The PDK used here is ASAP7 with modified .lib files: the timing, capacitance and power values were changed, while the .lef, .gds and wire RC files are unchanged. All results below are for the modified .lib, and differ from what the original PDK gives.

### config.mk
export PLATFORM = asap7
export DESIGN_NAME = mem_arbiter
export DESIGN_NICKNAME = d
export VERILOG_FILES = /design/src/rtl/mem_arb_pkg.sv /design/src/rtl/mem_arbiter_rr_priority_pick.sv /design/src/rtl/mem_arbiter.sv
export SDC_FILE = /design/constraint.sdc
export NUM_CORES = 1
export LEC_CHECK = 0
export ABC_AREA = 0
export BUFFER_PORTS_ARGS = -buffer_cell BUFx2_ASAP7_75t_R
export CORE_AREA = 1.5 1.5 16.7 18.5
export CORNER = TC
export DETAILED_ROUTE_END_ITERATION = 16
export DIE_AREA = 0 0 18.2 20
export GPL_TIMING_DRIVEN = 0
export PLACE_DENSITY = 0.79
export SYNTH_ARGS = -nofsm -noshare
export SYNTH_HDL_FRONTEND = slang
export SYNTH_SLANG_ARGS = --single-unit
export TC_NLDM_LIB_FILES = /design/modified/asap7sc7p5t_AO_RVT_TT_nldm_211120.lib /design/modified/asap7sc7p5t_INVBUF_RVT_TT_nldm_220122.lib /design/modified/asap7sc7p5t_OA_RVT_TT_nldm_211120.lib /design/modified/asap7sc7p5t_SIMPLE_RVT_TT_nldm_211120.lib /design/modified/asap7sc7p5t_SEQ_RVT_TT_nldm_220123.lib
### constraint.sdc
# times in ps, capacitances in fF
create_clock -name clk -period 370 [get_ports clk]
set_input_delay 111 -clock clk [delete_from_list [all_inputs] [get_ports clk]]
set_output_delay 111 -clock clk [all_outputs]
set_load 10 [all_outputs]
### src/rtl/mem_arb_pkg.sv
// mem_arb_pkg: shared types and the round-robin pick function for mem_arbiter.
package mem_arb_pkg;
    localparam int ARB_MAX_REQ = 32;
    typedef enum logic [1:0] {ARB_IDLE, ARB_ISSUE, ARB_WAIT, ARB_RESP} arb_state_e;
    typedef struct packed {
        logic       found;
        logic [4:0] idx;
    } rr_pick_t;
    // First set bit of req[n-1:0] scanning upward from ptr, wrapping at n.
    function automatic rr_pick_t rr_pick(input logic [ARB_MAX_REQ-1:0] req, input int unsigned ptr,
                                         input int unsigned n);
        rr_pick_t    r;
        int unsigned j;
        r = '0;
        for (int i = ARB_MAX_REQ - 1; i >= 0; i--) begin
            j = (ptr + unsigned'(i)) % n;
            if (unsigned'(i) < n && req[j[4:0]]) begin
                r.found = 1'b1;
                r.idx   = j[4:0];
            end
        end
        return r;
    endfunction
endpackage

### src/rtl/mem_arbiter_rr_priority_pick.sv
// rr_priority_pick: rotate requests by ptr, priority-encode, rotate the index back.
module rr_priority_pick
    import mem_arb_pkg::*;
#(
    parameter int NUM_REQ = 4,
    localparam int IW = $clog2(NUM_REQ)
) (
    input  logic [NUM_REQ-1:0] req,
    input  logic [IW-1:0]      ptr,
    output logic               found,
    output logic [IW-1:0]      idx
);
    logic [NUM_REQ-1:0] rot;
    rr_pick_t           p;
    always_comb begin
        rot = '0;
        for (int i = 0; i < NUM_REQ; i++)
            rot[i] = req[IW'((i + int'(ptr)) % NUM_REQ)];
    end
    assign p     = rr_pick(ARB_MAX_REQ'(rot), 0, NUM_REQ);
    assign found = p.found;
    assign idx   = IW'((32'(p.idx) + 32'(ptr)) % NUM_REQ);
endmodule

### src/rtl/mem_arbiter.sv
// mem_arbiter: round-robin arbiter sharing one RAM port among NUM_REQ cores.
// Optional MEM_ARB_PERF_EN adds per-core grant counters and a stall counter.
module mem_arbiter
    import mem_arb_pkg::*;
#(
    parameter int NUM_REQ = 4,
    parameter int AW      = 32,
    parameter int DW      = 32,
    parameter int RD_LAT  = 1,
    localparam int IW = $clog2(NUM_REQ),
    localparam int CW = (RD_LAT > 1) ? $clog2(RD_LAT) : 1
) (
    input  logic                        clk,
    input  logic                        rst,
    input  logic [NUM_REQ-1:0]          c_req,
    input  logic [NUM_REQ-1:0]          c_we,
    input  logic [NUM_REQ-1:0][AW-1:0]  c_addr,
    input  logic [NUM_REQ-1:0][DW-1:0]  c_wdata,
    output logic [NUM_REQ-1:0]          c_gnt,
    output logic [NUM_REQ-1:0]          c_rvalid,
    output logic [DW-1:0]               c_rdata,
    output logic                        mem_req,
    output logic                        mem_we,
    output logic [AW-1:0]               mem_addr,
    output logic [DW-1:0]               mem_wdata,
    input  logic [DW-1:0]               mem_rdata,
    output logic                        busy
`ifdef MEM_ARB_PERF_EN
    ,
    output logic [NUM_REQ-1:0][31:0]    perf_gnt_cnt,
    output logic [31:0]                 perf_stall_cnt
`endif
);
    arb_state_e    state, nxt;
    logic [IW-1:0] rr_ptr, win, pick_idx;
    logic          pick_found;
    logic [CW-1:0] cnt;

    rr_priority_pick #(.NUM_REQ(NUM_REQ)) u_pick (
        .req   (c_req),
        .ptr   (rr_ptr),
        .found (pick_found),
        .idx   (pick_idx)
    );

    always_ff @(posedge clk or posedge rst) begin
        if (rst) begin
            state     <= ARB_IDLE;
            rr_ptr    <= '0;
            win       <= '0;
            cnt       <= '0;
            mem_we    <= 1'b0;
            mem_addr  <= '0;
            mem_wdata <= '0;
            c_rdata   <= '0;
        end else begin
            state <= nxt;
            if (state == ARB_IDLE && pick_found) begin
                win       <= pick_idx;
                mem_we    <= c_we[pick_idx];
                mem_addr  <= c_addr[pick_idx];
                mem_wdata <= c_wdata[pick_idx];
            end
            if (state == ARB_ISSUE) begin
                rr_ptr <= (win == IW'(NUM_REQ - 1)) ? '0 : win + IW'(1);
                cnt    <= CW'(RD_LAT - 1);
            end
            if (state == ARB_WAIT) begin
                cnt <= (cnt == '0) ? cnt : cnt - CW'(1);
                if (cnt == '0) c_rdata <= mem_rdata;
            end
        end
    end

    always_comb begin
        nxt      = state;
        mem_req  = 1'b0;
        c_gnt    = '0;
        c_rvalid = '0;
        case (state)
            ARB_IDLE:  nxt = pick_found ? ARB_ISSUE : ARB_IDLE;
            ARB_ISSUE: begin
                nxt     = mem_we ? ARB_IDLE : ARB_WAIT;
                mem_req = 1'b1;
                c_gnt   = NUM_REQ'(1) << win;
            end
            ARB_WAIT:  nxt = (cnt == '0) ? ARB_RESP : ARB_WAIT;
            default: begin
                nxt      = ARB_IDLE;
                c_rvalid = NUM_REQ'(1) << win;
            end
        endcase
    end

    assign busy = state != ARB_IDLE;

`ifdef MEM_ARB_PERF_EN
    always_ff @(posedge clk or posedge rst) begin
        if (rst) begin
            perf_gnt_cnt   <= '0;
            perf_stall_cnt <= '0;
        end else begin
            for (int i = 0; i < NUM_REQ; i++)
                perf_gnt_cnt[i] <= perf_gnt_cnt[i] + 32'(c_gnt[i]);
            perf_stall_cnt <= perf_stall_cnt + 32'(|(c_req & ~c_gnt));
        end
    end
`endif
endmodule

### asap7_excerpts/config.mk
# Some lines of asap7/config.mk
# A value set with ?= is a default, which the design's own settings replace.
export DONT_USE_CELLS          = *x1p*_ASAP7* *xp*_ASAP7*
export DONT_USE_CELLS          += SDF* ICG*
export PLACE_DENSITY ?= 0.60
export MIN_ROUTING_LAYER       ?= M2
export MIN_CLK_ROUTING_LAYER   ?= M4
export MAX_ROUTING_LAYER       ?= M7
### asap7_excerpts/tech.lef
# Some lines of asap7/lef/asap7_tech_1x_201209.lef
LAYER M2
  TYPE ROUTING ;
  DIRECTION HORIZONTAL ;
  WIDTH 0.018 ;
  PITCH 0.045 0.036 ;
END M2
LAYER M3
  TYPE ROUTING ;
  DIRECTION VERTICAL ;
  PITCH 0.036 ;
  WIDTH 0.018 ;
END M3
LAYER M4
  TYPE ROUTING ;
  DIRECTION HORIZONTAL ;
  PITCH 0.048 ;
  WIDTH 0.024 ;
END M4
LAYER M5
  TYPE ROUTING ;
  DIRECTION VERTICAL ;
  PITCH 0.048 ;
  WIDTH 0.024 ;
END M5
LAYER M6
  TYPE ROUTING ;
  DIRECTION HORIZONTAL ;
  PITCH 0.064 ;
  WIDTH 0.032 ;
END M6
LAYER M7
  TYPE ROUTING ;
  DIRECTION VERTICAL ;
  PITCH 0.064 ;
  WIDTH 0.032 ;
  TYPE ROUTING ;
  DIRECTION VERTICAL ;
END M7
# Some lines of asap7/lef/asap7sc7p5t_28_R_1x_220121a.lef
SITE asap7sc7p5t
  CLASS CORE ;
  SIZE 0.054 BY 0.270 ;
END asap7sc7p5t
### asap7_excerpts/setRC.tcl
# Some lines of asap7/setRC.tcl
# kohm/um and fF/um, for estimates until the routed wires are extracted.
set_layer_rc -layer M2 -resistance 4.62311E-02 -capacitance 1.84542E-01
set_layer_rc -layer M3 -resistance 3.63251E-02 -capacitance 1.53955E-01
set_layer_rc -layer M4 -resistance 2.03083E-02 -capacitance 1.89434E-01
set_layer_rc -layer M5 -resistance 1.93005E-02 -capacitance 1.71593E-01
set_layer_rc -layer M6 -resistance 1.18619E-02 -capacitance 1.76146E-01
set_layer_rc -layer M7 -resistance 1.25311E-02 -capacitance 1.47030E-01
set_wire_rc -signal -resistance 3.23151E-02 -capacitance 1.73323E-01
set_wire_rc -clock -resistance 5.13971E-02 -capacitance 1.44549E-01
### asap7_excerpts/modified/cells.lib
/* modified .lib (not the original values) */
/* Excerpt of the modified library that the flow read. It holds, for a selection of cell families,
   the type with the most instances after synthesis of the first run. Some cells of the worst setup
   path after layout of the first run are included. Some of that path's arcs have their delay table,
   with only the index points near the path's slews and loads. The other tables are samples, cut to
   their first index points. Units and nominal conditions, the same in each file, are given once.
   Everything else is left out. */
/* /design/modified/asap7sc7p5t_AO_RVT_TT_nldm_211120.lib (modified) */
library (asap7sc7p5t_AO_RVT_TT_nldm_211120) {
  delay_model : table_lookup;
  capacitive_load_unit (1,ff);
  leakage_power_unit : "1pW";
  time_unit : "1ps";
  voltage_unit : "1V";
  input_threshold_pct_fall : 50;
  input_threshold_pct_rise : 50;
  nom_voltage : 0.7;
  output_threshold_pct_fall : 50;
  output_threshold_pct_rise : 50;
  slew_lower_threshold_pct_fall : 10;
  slew_lower_threshold_pct_rise : 10;
  slew_upper_threshold_pct_fall : 90;
  slew_upper_threshold_pct_rise : 90;
  lu_table_template (delay_template_7x7_x1) {
    variable_1 : input_net_transition;
    variable_2 : total_output_net_capacitance;
  }
  power_lut_template (power_template_7x7_x1) {
    variable_1 : input_transition_time;
    variable_2 : total_output_net_capacitance;
  }
  cell (AO21x1_ASAP7_75t_R) {
    area : 0.08748;
    leakage_power () {
      value : 117.693;
    }
    pin (Y) {
      direction : output;
      function : "(A1 * A2) + (B)";
      timing () {
        related_pin : "A1";
        timing_sense : positive_unate;
        timing_type : combinational;
        cell_rise (delay_template_7x7_x1) {
          index_1 ("10, 20");
          index_2 ("1.44, 2.88, 5.76");
          values ( \
            "26.1352, 33.5107, 47.6755", \
            "28.6659, 36.0565, 50.2266" \
          );
        }
      }
      internal_power () {
        related_pin : "B";
        when : "(!A1 * !A2)";
        rise_power (power_template_7x7_x1) {
          index_1 ("5, 10, 20");
          index_2 ("0.72, 1.44, 2.88");
          values ( \
            "0.189005, 0.196586, 0.202792", \
            "0.181225, 0.188378, 0.194813", \
            "0.173603, 0.179632, 0.187752" \
          );
        }
      }
    }
    pin (A1) {
      direction : input;
      capacitance : 0.539344;
      rise_capacitance : 0.539344;
      fall_capacitance : 0.531055;
    }
    pin (A2) {
      direction : input;
      capacitance : 0.552919;
      rise_capacitance : 0.552919;
      fall_capacitance : 0.552522;
    }
    pin (B) {
      direction : input;
      capacitance : 0.553615;
      rise_capacitance : 0.547575;
      fall_capacitance : 0.553615;
    }
  }
}
/* /design/modified/asap7sc7p5t_INVBUF_RVT_TT_nldm_220122.lib (modified) */
library (asap7sc7p5t_INVBUF_RVT_TT_nldm_211120) {
  lu_table_template (delay_template_7x7_x1) {
    variable_1 : input_net_transition;
    variable_2 : total_output_net_capacitance;
  }
  cell (BUFx2_ASAP7_75t_R) {
    area : 0.0729;
    leakage_power () {
      value : 92.7697;
    }
    pin (Y) {
      direction : output;
      function : "A";
    }
    pin (A) {
      direction : input;
      capacitance : 0.480851;
      rise_capacitance : 0.480851;
      fall_capacitance : 0.480807;
    }
  }
  cell (BUFx6f_ASAP7_75t_R) {
    area : 0.1458;
    pin (Y) {
      direction : output;
      function : "A";
      timing () {
        related_pin : "A";
        timing_sense : positive_unate;
        timing_type : combinational;
        cell_rise (delay_template_7x7_x1) {
          index_1 ("20, 40, 80");
          index_2 ("2.88, 5.76, 11.52");
          values ( \
            "23.6706, 26.5586, 31.6477", \
            "29.6524, 32.6288, 37.7738", \
            "37.8088, 40.9249, 46.1594" \
          );
        }
      }
    }
    pin (A) {
      direction : input;
      capacitance : 1.08258;
      rise_capacitance : 1.08152;
      fall_capacitance : 1.08258;
    }
  }
  cell (INVx1_ASAP7_75t_R) {
    area : 0.04374;
    leakage_power () {
      value : 43.485;
    }
    pin (Y) {
      direction : output;
      function : "!A";
      timing () {
        related_pin : "A";
        timing_sense : negative_unate;
        timing_type : combinational;
        cell_rise (delay_template_7x7_x1) {
          index_1 ("5, 10");
          index_2 ("0.72, 1.44, 2.88");
          values ( \
            "9.73908, 13.8762, 21.9615", \
            "12.2661, 16.3784, 24.4112" \
          );
        }
      }
    }
    pin (A) {
      direction : input;
      capacitance : 0.409152;
      rise_capacitance : 0.409152;
      fall_capacitance : 0.408967;
    }
  }
}
/* /design/modified/asap7sc7p5t_OA_RVT_TT_nldm_211120.lib (modified) */
library (asap7sc7p5t_OA_RVT_TT_nldm_211120) {
  lu_table_template (delay_template_7x7_x1) {
    variable_1 : input_net_transition;
    variable_2 : total_output_net_capacitance;
  }
  power_lut_template (power_template_7x7_x1) {
    variable_1 : input_transition_time;
    variable_2 : total_output_net_capacitance;
  }
  cell (OA211x2_ASAP7_75t_R) {
    area : 0.11664;
    leakage_power () {
      value : 129.926;
    }
    pin (Y) {
      direction : output;
      function : "(A1 * B * C) + (A2 * B * C)";
      timing () {
        related_pin : "A2";
        timing_sense : positive_unate;
        timing_type : combinational;
        cell_rise (delay_template_7x7_x1) {
          index_1 ("20, 40");
          index_2 ("1.44, 2.88");
          values ( \
            "38.6879, 44.0658", \
            "45.9346, 51.2403" \
          );
        }
      }
      internal_power () {
        related_pin : "C";
        when : "(!A1 * A2 * B)";
        rise_power (power_template_7x7_x1) {
          index_1 ("5, 10, 20");
          index_2 ("1.44, 2.88");
          values ( \
            "0.198872, 0.205404", \
            "0.196789, 0.203468", \
            "0.195305, 0.201472" \
          );
        }
      }
    }
    pin (A1) {
      direction : input;
      capacitance : 0.400235;
      rise_capacitance : 0.396161;
      fall_capacitance : 0.400235;
    }
    pin (A2) {
      direction : input;
      capacitance : 0.423865;
      rise_capacitance : 0.423654;
      fall_capacitance : 0.423865;
    }
    pin (B) {
      direction : input;
      capacitance : 0.322926;
      rise_capacitance : 0.322926;
      fall_capacitance : 0.31779;
    }
    pin (C) {
      direction : input;
      capacitance : 0.331652;
      rise_capacitance : 0.331652;
      fall_capacitance : 0.324602;
    }
  }
}
/* /design/modified/asap7sc7p5t_SIMPLE_RVT_TT_nldm_211120.lib (modified) */
library (asap7sc7p5t_SIMPLE_RVT_TT_nldm_211120) {
  lu_table_template (delay_template_7x7_x1) {
    variable_1 : input_net_transition;
    variable_2 : total_output_net_capacitance;
  }
  cell (AND3x1_ASAP7_75t_R) {
    area : 0.08748;
    leakage_power () {
      value : 93.7068;
    }
    pin (Y) {
      direction : output;
      function : "(A * B * C)";
      timing () {
        related_pin : "A";
        timing_sense : positive_unate;
        timing_type : combinational;
        cell_rise (delay_template_7x7_x1) {
          index_1 ("5, 10");
          index_2 ("0.72, 1.44");
          values ( \
            "22.7793, 26.713", \
            "24.127, 28.1098" \
          );
        }
      }
    }
    pin (A) {
      direction : input;
      capacitance : 0.57796;
      rise_capacitance : 0.57732;
      fall_capacitance : 0.57796;
    }
    pin (B) {
      direction : input;
      capacitance : 0.541955;
      rise_capacitance : 0.541955;
      fall_capacitance : 0.530279;
    }
    pin (C) {
      direction : input;
      capacitance : 0.541244;
      rise_capacitance : 0.541244;
      fall_capacitance : 0.528491;
    }
  }
  cell (NAND2x1_ASAP7_75t_R) {
    area : 0.08748;
    leakage_power () {
      value : 76.6378;
    }
    pin (Y) {
      direction : output;
      function : "(!A) + (!B)";
    }
    pin (A) {
      direction : input;
      capacitance : 0.980281;
      rise_capacitance : 0.980281;
      fall_capacitance : 0.944431;
    }
    pin (B) {
      direction : input;
      capacitance : 0.980428;
      rise_capacitance : 0.978955;
      fall_capacitance : 0.980428;
    }
  }
  cell (NAND2x2_ASAP7_75t_R) {
    area : 0.1458;
    pin (Y) {
      direction : output;
      function : "(!A) + (!B)";
      timing () {
        related_pin : "B";
        timing_sense : negative_unate;
        timing_type : combinational;
        cell_rise (delay_template_7x7_x1) {
          index_1 ("20, 40");
          index_2 ("1.44, 2.88, 5.76, 11.52");
          values ( \
            "20.5797, 25.8865, 34.8861, 52.5526", \
            "27.5175, 34.649, 46.0256, 64.2781" \
          );
        }
      }
    }
    pin (A) {
      direction : input;
      capacitance : 1.90283;
      rise_capacitance : 1.90283;
      fall_capacitance : 1.82906;
    }
    pin (B) {
      direction : input;
      capacitance : 2.01912;
      rise_capacitance : 2.01776;
      fall_capacitance : 2.01912;
    }
  }
  cell (NOR2x1_ASAP7_75t_R) {
    area : 0.08748;
    leakage_power () {
      value : 77.139;
    }
    pin (Y) {
      direction : output;
      function : "(!A * !B)";
    }
    pin (A) {
      direction : input;
      capacitance : 0.971319;
      rise_capacitance : 0.934831;
      fall_capacitance : 0.971319;
    }
    pin (B) {
      direction : input;
      capacitance : 0.986665;
      rise_capacitance : 0.986665;
      fall_capacitance : 0.984269;
    }
  }
  cell (NOR3x1_ASAP7_75t_R) {
    area : 0.16038;
    pin (Y) {
      direction : output;
      function : "(!A * !B * !C)";
      timing () {
        related_pin : "A";
        timing_sense : negative_unate;
        timing_type : combinational;
        cell_fall (delay_template_7x7_x1) {
          index_1 ("10, 20, 40");
          index_2 ("1.44, 2.88, 5.76");
          values ( \
            "18.4569, 25.5958, 39.4986", \
            "23.3657, 30.6012, 44.3394", \
            "30.5118, 39.8934, 54.4646" \
          );
        }
      }
    }
    pin (A) {
      direction : input;
      capacitance : 1.27636;
      rise_capacitance : 1.27636;
      fall_capacitance : 1.27338;
    }
    pin (B) {
      direction : input;
      capacitance : 1.23986;
      rise_capacitance : 1.19016;
      fall_capacitance : 1.23986;
    }
    pin (C) {
      direction : input;
      capacitance : 1.19814;
      rise_capacitance : 1.14319;
      fall_capacitance : 1.19814;
    }
  }
  cell (OR3x1_ASAP7_75t_R) {
    area : 0.08748;
    leakage_power () {
      value : 69.1505;
    }
    pin (Y) {
      direction : output;
      function : "(A) + (B) + (C)";
      timing () {
        related_pin : "A";
        timing_sense : positive_unate;
        timing_type : combinational;
        cell_rise (delay_template_7x7_x1) {
          index_1 ("5, 10");
          index_2 ("0.72, 1.44, 2.88");
          values ( \
            "15.0343, 18.4924, 25.0642", \
            "16.9279, 20.3794, 26.9616" \
          );
        }
      }
    }
    pin (A) {
      direction : input;
      capacitance : 0.461377;
      rise_capacitance : 0.461377;
      fall_capacitance : 0.459741;
    }
    pin (B) {
      direction : input;
      capacitance : 0.431388;
      rise_capacitance : 0.42256;
      fall_capacitance : 0.431388;
    }
    pin (C) {
      direction : input;
      capacitance : 0.431611;
      rise_capacitance : 0.421959;
      fall_capacitance : 0.431611;
    }
  }
  cell (TIEHIx1_ASAP7_75t_R) {
    area : 0.04374;
    leakage_power () {
      value : 0.648856;
    }
    pin (H) {
      direction : output;
      function : "1";
    }
  }
}
/* /design/modified/asap7sc7p5t_SEQ_RVT_TT_nldm_220123.lib (modified) */
library (asap7sc7p5t_SEQ_RVT_TT_nldm_220123) {
  lu_table_template (delay_template_7x7) {
    variable_1 : input_net_transition;
    variable_2 : total_output_net_capacitance;
  }
  power_lut_template (passive_power_template_7x1) {
    variable_1 : input_transition_time;
  }
  cell (DFFASRHQNx1_ASAP7_75t_R) {
    area : 0.37908;
    leakage_power () {
      value : 256.814;
    }
    pin (QN) {
      direction : output;
      function : "IQN";
      timing () {
        related_pin : "CLK";
        timing_sense : non_unate;
        timing_type : rising_edge;
        cell_rise (delay_template_7x7) {
          index_1 ("20, 40");
          index_2 ("2.88, 5.76");
          values ( \
            "75.0005, 90.0908", \
            "80.9648, 96.0594" \
          );
        }
      }
    }
    pin (CLK) {
      direction : input;
      capacitance : 0.328658;
      rise_capacitance : 0.328658;
      fall_capacitance : 0.327378;
      internal_power () {
        when : "(!D * !RESETN * !SETN * !QN)";
        rise_power (passive_power_template_7x1) {
          index_1 ("5, 10, 20");
          values ( \
            "0.437903, 0.433137, 0.425134" \
          );
        }
      }
    }
    pin (D) {
      direction : input;
      capacitance : 0.398792;
      rise_capacitance : 0.398792;
      fall_capacitance : 0.396716;
    }
    pin (RESETN) {
      direction : input;
      capacitance : 0.525251;
      rise_capacitance : 0.525251;
      fall_capacitance : 0.5235;
    }
    pin (SETN) {
      direction : input;
      capacitance : 0.766409;
      rise_capacitance : 0.76484;
      fall_capacitance : 0.766409;
    }
    ff (IQN,IQNN) {
      clear : "!SETN";
      clocked_on : "CLK";
      next_state : "!D";
      preset : "!RESETN";
    }
  }
}
The following results are with the modified .lib, not the original.
# Use of the excerpt's cells after synthesis of the first run
# synth_cells_by_type
lib_cell,count,area_um2
AO21x1,228,19.945
INVx1,108,4.724
DFFASRHQNx1,103,39.045
NAND2x1,73,6.386
BUFx2,73,5.322
AND3x1,71,6.211
OA211x2,65,7.582
OR3x1,65,5.686
BUFx6f,52,7.582
NOR2x1,5,0.437
NAND2x2,2,0.292
NOR3x1,1,0.160
TIEHIx1,1,0.044
types not in the excerpt (14),72,9.448
all cells,919,112.864

# Worst setup path after layout of the first run, arc by arc
# With extracted wires. A load is pins plus wire; the timer also models wire resistance, so a delay can differ from the table's value at that load.
# layout_path_start
path_kind,register to register
launch_clock_arrival_ps,77.5
# layout_arcs
lib_cell,pins,edge_in_out,wire_delay_in_ps,input_slew_ps,load_fF,cell_delay_ps,t_out_ps
DFFASRHQNx1,CLK to QN,rise to rise,0.0,30.0,5.01,88.7,166.2
BUFx3,A to Y,rise to rise,0.8,63.8,1.42,35.7,202.7
NOR3x1,A to Y,rise to fall,0.1,12.7,1.54,20.2,223.1
OA22x2,A2 to Y,fall to fall,0.1,36.3,6.43,57.8,281.0
NAND2x2,B to Y,fall to rise,0.6,38.1,5.46,43.6,325.2
BUFx6f,A to Y,rise to rise,0.5,55.2,11.19,39.5,365.1
BUFx6f,A to Y,rise to rise,3.4,29.5,3.96,27.5,396.0
AO21x1,A1 to Y,rise to rise,0.2,13.0,1.48,27.0,423.2
OA211x2,A2 to Y,rise to rise,0.3,21.5,0.48,35.6,459.2
# layout_capture
arrival_ps,459.2
required_ps,431.7
path_slack_ps,-27.5

The following results are with the modified .lib, not the original.
==> results of run 1 <==
==> layout by cell type (no fill, tap or decap), drive strengths merged <==
cell / synthesis / layout
AO21: 229 / 229
OA211: 65 / 65
TIEHI: 1 / 103
NOR3: 1 / 1
NAND3: 1 / 1
AO22: 1 / 1
AND3: 71 / 71
OA21: 35 / 35
BUF: 146 / 532
NOR2: 5 / 5
OR2: 2 / 2
AOI21: 2 / 2
DFFASRHQN: 103 / 103
NAND2: 75 / 75
AND2: 4 / 4
INV: 108 / 111
OAI21: 1 / 1
OAI22: 1 / 1
OA22: 1 / 1
OR3: 65 / 65
CKINVDC: 0 / 2
AO221: 2 / 2
==> cell families (layout without fill, tap and decap cells) <==
logic type | Yosys count | in the layout | synth area share (%)
and+or+nand+nor | 224 | 224 | 17.71
AOI/OAI and AO/OA | 337 | 337 | 28.60
buffers and inverters | 254 | 645 | 19.05
other | 1 | 103 | 0.03875
DFF | 103 | 103 | 34.60
==> worst max path at each step <==
stage / startpoint / to / slack, ps / cells past startpoint
after CTS: rr_ptr[0]$_DFFE_PP0P_ / mem_addr[28]$_DFFE_PP0P_ / -30 / 9
after detailed placement: c_req[3] / mem_addr[6]$_DFFE_PP0P_ / -105 / 9
after floorplan: c_req[1] / mem_addr[24]$_DFFE_PP0P_ / -32 / 9
after global placement: c_req[3] / mem_addr[6]$_DFFE_PP0P_ / -105 / 9
final: rr_ptr[0]$_DFFE_PP0P_ / mem_addr[14]$_DFFE_PP0P_ / -27 / 8
after global routing: state[0]$_DFF_PP0_ / c_gnt[2] / -39 / 6
==> flip-flops by register name, summed over array words and instances, names as in the netlist <==
| name | count |
|---|---|
| rr_ptr | 2 |
| mem_addr | 32 |
| win | 2 |
| c_rdata | 32 |
| mem_wdata | 32 |
| state | 2 |
| mem_we | 1 |
==> stage by stage <==
| step | util [%] | cell area, sq um |
|---|---|---|
| 2_1_floorplan | - | 117.5 |
| 5_1_grt | 59.69 | 151.6 |
| 4_1_cts | 60.46 | 153.6 |
| 3_3_place_gp | 59.29 | 150.6 |
| 3_5_place_dp | 59.55 | 151.3 |
| 6_report | 59.69 | 151.6 |
==> per-layer routing <==
metal | track usage [%] | up-vias
M2 | 24.18 | 5477
M6 | 0 | 0
M1 | - | 3924
M7 | 0 | -
M5 | 7.110 | 0
M4 | 5.901 | 241
M3 | 22.69 | 901
==> power breakdown <==
part | internal [W] | switching, W
sequential | 0.000971 | 0.0000845
clock | 0.0000916 | 0.0000974
combinational | 0.00143 | 0.00131
total | 0.00250 | 0.00149
==> worst max-delay path, stage by stage, from the launching register on <==
cell and delay [ps]:
DFFASRHQNx1 89, BUFx3 36, NOR3x1 20, OA22x2 58, NAND2x2 44, BUFx6f 39, BUFx6f 27, AO21x1 27
OA211x2 36
==> repair_timing <==
item,CTS,global route
setup buffers,18,4
gates cloned,4,3
pin swaps,50,27
gates resized for setup,100,12
endpoints found under the hold margin,0,0
endpoints found under the setup margin,75,75
==> final cells by class <==
class	count	area [sq um]
Buffer	88	10.42
Clock buffer	11	1.152
Clock inverter	5	0.9477
Fill cell	1429	102.4
Inverter	108	4.899
Multi-Input combinational cell	561	52.75
Sequential cell	103	39.05
Tap cell	124	3.616
Tie cell	103	4.505
Timing Repair Buffer	433	34.28
==> qor.txt, run 1 <==
Status: finished with violations
Failing checks: setup timing
Hold WS: 50.18 ps
IO Count: 405
# H-tree levels: 3
Wire per inst: 2.486 um
Vias in the first global route: 9,975
Pwr Total: 0.003988 W
Clock sink count: 103
Final nets: 1,705
Power Density: 26,300 nW/um^2
Seq cells post-synth: 103
Slew of the pin with the lowest slew margin: 140.6 ps
WL M2: 1191 um
Post-synth top flop: DFFASRHQNx1
Data arrival, critical path: 459 ps
Critical Path RT: 432 ps
Area leader, netlist: DFFASRHQNx1
Remaining global-route overflow: 0
GRT Util Overall: 12.10%
Distinct cells, synth: 27
Via density per instance: 6.864
Die width: 18.20 um
Final RePlAce weighted congestion: 0.5951
Reg2reg start: rr_ptr[0]$_DFFE_PP0P_
Dpl cells: 1,551
Synth area leaders: DFFASRHQNx1 (35%), AO21x1 (18%), BUFx6f (6.7%)
Final hold violations: 0
Ys async rst share: 100.0%
Core area: 254.0 sq um
Worst r2r path cells: 8
Die area: 364.0 sq um
CP Class: flip-flop to flip-flop
Hold-fix buffers, CTS: 0
DP Worst Slack: -105.5 ps
Layout area overhead: 34.34%
Clock Latency Late Sink: 78 ps
Clk slew on worst S/H paths: 33 ps
F_max: 2.516 GHz
Starting Density: 44.43%
CTS max path bufs: 2
Final setup vio count: 75
CTS Buf Count: 9
CP Capture Type: flip-flop
Top post-synthesis cells by count: AO21x1 (228), INVx1 (108), DFFASRHQNx1 (103)
DP Wirelength: 3050 um
Tcrit/Tclk final: 107.4%
Seq/Total Area, Yosys: 34.60%
Mapped cell area: 112.9 sq um
Most frequent cell after synthesis: AO21x1
Peak supply drop: 9.068 mV
Synthesized area per cell: 0.1228 sq um
Unrepaired setup endpoints after global routing: true
Crit Path Max Fanout: 5
Area share of the largest cell type after synthesis: 34.60%
M4 WL: 561 um
Reg2reg setup slack: -27 ps
Worst hold path class: input pin to async pin
Final setup margin: -27.49 ps
YS warnings: 1
Period minus WS final: 397.5 ps
Pleak: 94.42 nW
First-pass GRT wire length: 5538 um
Final wirelength: 3818 um
Startpoint types: flip-flop
DR iter-0 viols: 296
Root buffer cell: BUFx4
FF-to-FF End: mem_addr[14]$_DFFE_PP0P_
CTS tree: built
Layout Cells excl Fill: 1,536
Rows: 62
Vias: 10,540
Post-route DRC violation count: 0
Cells after Synth: 919
Max Transition Viols Final: 0
Number of diodes: 0
Number of port buffers: 404
Detailed Routing Iterations Pass 1: 4
Slew HR: 56.05%
Max-cap violation count: 0
Share of cells above drive strength 1: 46.74%
Die span in y: 20 um
Largest net degree at the start of global routing: 38
Routed length on M3: 1687 um
Final antenna-violating net count: 0
Max Used Layer: M5
Setup Skew: 4.408 ps
Setup TNS Final: -1169 ps
Note: power is estimated with default switching activity, not from simulation.
==> inputs of run 2 (changes only) <==
SKIP_CTS_REPAIR_TIMING = 1   (was default)
The following results are with the modified .lib, not the original.
==> run 2 against run 1 <==
  * Utilization grew 2.5 points
  * First-iteration DRC count shrank 2.4%
  * Clock-buffer cell count is the same
  * Largest power group unchanged
  * Critical endpoint is now mem_addr[20]$_DFFE_PP0P_
  * Via count grew 0.57%
  * Highest routed layer unchanged
  * Combinational power grew 15%
  * Hold slack gained 0.76 ps
  * Die area is the same
  * Worst setup slack lost 14 ps
  * The run still ends with setup timing unresolved
  * Critical path type unchanged
  * Power grew 10%
  * Register-to-register slack lost 14 ps
==> qor.txt, run 2 (synthesis results as in run 1) <==
Critical Path RT: 447 ps (+15 ps)
Combinational Power Share: 71.7% (+2.9 points)
Vias: 10,600 (+0.57%)
Period minus WS final: 411.3 ps (+13.86 ps)
Largest stage delay, worst path: 95 ps (+6 ps)
GRT Util Overall: 11.91% (-0.19 points)
First-pass GRT wire length: 5466 um (-1.3%)
Layout area overhead: 39.85%
Unrepaired setup endpoints after global routing: true
Final nets: 1,758 (+3.1%)
Peak supply drop: 10.84 mV (+20%)
Sw Pwr: 0.001540 W (+3.2%)
CTS Buf Count: 9 (unchanged)
Critical path origin: rr_ptr[0]$_DFFE_PP0P_
Rows: 62 (unchanged)
Remaining global-route overflow: 0 (unchanged)
DP Area: 151.3 sq um (unchanged)
CP Class: flip-flop to flip-flop
Clk slew on worst S/H paths: 33 ps (about the same)
DR iter-0 viols: 289 (-2.4%)
Tcrit/Tclk final: 111.2% (+3.7 points)
Post-route DRC violation count: 0 (unchanged)
Pwr Total: 0.004402 W (+10%)
Most frequent cells in the layout: BUFx2 (438), AO21x1 (228), INVx1 (104)
Failing checks: setup timing
Share of cells above drive strength 1: 48.60% (+1.9 points)
Sequential Power Share: 24.0% (-2.5 points)
Reg2reg start: rr_ptr[0]$_DFFE_PP0P_
Core area: 254.0 sq um (unchanged)
Final hold violations: 0 (unchanged)
Starting Density: 44.43% (unchanged)
Largest registers: c_rdata (32), mem_addr (32), mem_wdata (32)
CP Capture Type: flip-flop
Worst path bufs/invs: 3 (unchanged)
Slew of the pin with the lowest slew margin: 139.4 ps (-1.190 ps)
Crit path cell chain: NAND2x2, OA21x2, OA22x2, NAND2x2, BUFx6f, BUFx12f, AO21x1, OA211x2, BUFx6f
Final wirelength: 3768 um (-1.3%)
Via density per instance: 6.673 (-2.8%)
DP Worst Slack: -105.5 ps (unchanged)
CTS tree: built
Slowest cell on crit path: DFFASRHQNx1
Status: finished with violations
Wire per inst: 2.371 um (-4.6%)
Data arrival, critical path: 488 ps (+29 ps)
Util after Layout: 62.14% (+2.5 points)
Worst hold path class: input pin to async pin
Power Density: 27,890 nW/um^2 (+6.0%)
IO Count: 405 (unchanged)
Slew HR: 56.42% (+0.37 points)
F_max: 2.431 GHz (-3.4%)
Max-cap violation count: 0 (unchanged)
Die width: 18.20 um (unchanged)
Vias in the first global route: 9,948 (-0.27%)
Root buffer cell: BUFx4
# H-tree levels: 3 (unchanged)
CTS max path bufs: 2 (unchanged)
Crit Path Max Fanout: 6 (+1)
Final setup vio count: 75 (unchanged)
Dpl cells: 1,551 (unchanged)
Final setup margin: -41.35 ps (-13.86 ps)
Clock sink count: 103 (unchanged)
Detailed Routing Iterations Pass 1: 4 (unchanged)
Die area: 364.0 sq um (unchanged)
Final RePlAce weighted congestion: 0.5951 (unchanged)
Final instance area: 157.8 sq um (+4.1%)
Startpoint types: flip-flop
Number of port buffers: 404 (unchanged)
Pleak: 100.3 nW (+6.2%)
Die span in y: 20 um (unchanged)
Crit-path leading delay family: compound AO/OA/AOI/OAI gates
Sw frac: 34.98% (-2.4 points)
Largest net degree at the start of global routing: 38 (unchanged)
Max Transition Viols Final: 0 (unchanged)
DP Wirelength: 3050 um (unchanged)
Clock Latency Late Sink: 79 ps (about the same)
Number of diodes: 0 (unchanged)
Int Power: 0.002862 W (+15%)
Clock power frac: 4.3% (-0.4 points)
Most common cell after layout, fill and taps aside: BUFx2
Layout Cells excl Fill: 1,589 (+3.5%)
Final antenna-violating net count: 0 (unchanged)
Setup Skew: 5.321 ps (+0.9137 ps)
## run 2: path summary, 6_finish.rpt
check / end / slack [ps] / cells past startpoint
max in group asynchronous: mem_wdata[10]$_DFFE_PP0P_ / 169 / 4
setup reg to reg: mem_addr[20]$_DFFE_PP0P_ / -41 / 9
hold / removal: mem_addr[9]$_DFFE_PP0P_ / 51 / 2
min in group clk: c_rdata[5]$_DFFE_PP0P_ / 54 / 2
setup / recovery: mem_addr[20]$_DFFE_PP0P_ / -41 / 9
hold reg to reg: state[1]$_DFF_PP0_ / 90 / 2
## run 2: stage by stage
| step | setup TNS (ps) | hold slack [ps] |
|---|---|---|
| 2_1_floorplan | -1895 | 74.82 |
| 3_3_place_gp | -6326 | 80.24 |
| 6_report | -2122 | 50.94 |
| 4_1_cts | -3658 | 51.38 |
| 3_5_place_dp | -6414 | 80.81 |
| 5_1_grt | -2813 | 47.05 |
## run 2: final cells by class
class                   instances  area, sq um
fillers                      1451        96.17
multi-input cells             561        52.59
flip-flops and latches        103        39.05
repair buffers                430        33.29
plain buffers                 144        17.83
inverters                     108        4.870
tie cells                     103        4.505
well taps                     124        3.616
clock buffers                  11        1.152
clock inverters                 5       0.9477
## run 2: worst register-to-register path: stages (launching register included)
cell	delay, ps
DFFASRHQNx1	95
NAND2x2	33
OA21x2	36
OA22x2	47
NAND2x2	31
BUFx6f	39
BUFx12f	32
AO21x1	30
OA211x2	46
BUFx6f	23
## run 2: metal layers
metal	part of all wire (%)	wire length (um)	global-route usage (%)	vias up
M6	0	0	0	0
M7	0	0	0	-
M4	14	539	6.226	243
M3	45	1679	22.45	852
M5	9.6	361	6.904	0
M1	-	-	-	4030
M2	32	1187	23.37	5478
## run 2: power groups by stage
stage	Combinational (W)	Sequential [W]	Clock (W)
finish	0.00316	0.00106	0.000189
global route	0.00324	0.00107	0.000200
CTS	0.00300	0.00106	0.000191
detailed placement	0.00299	0.00108	0
global placement	0.00297	0.00108	0
floorplan	0.00251	0.00107	0
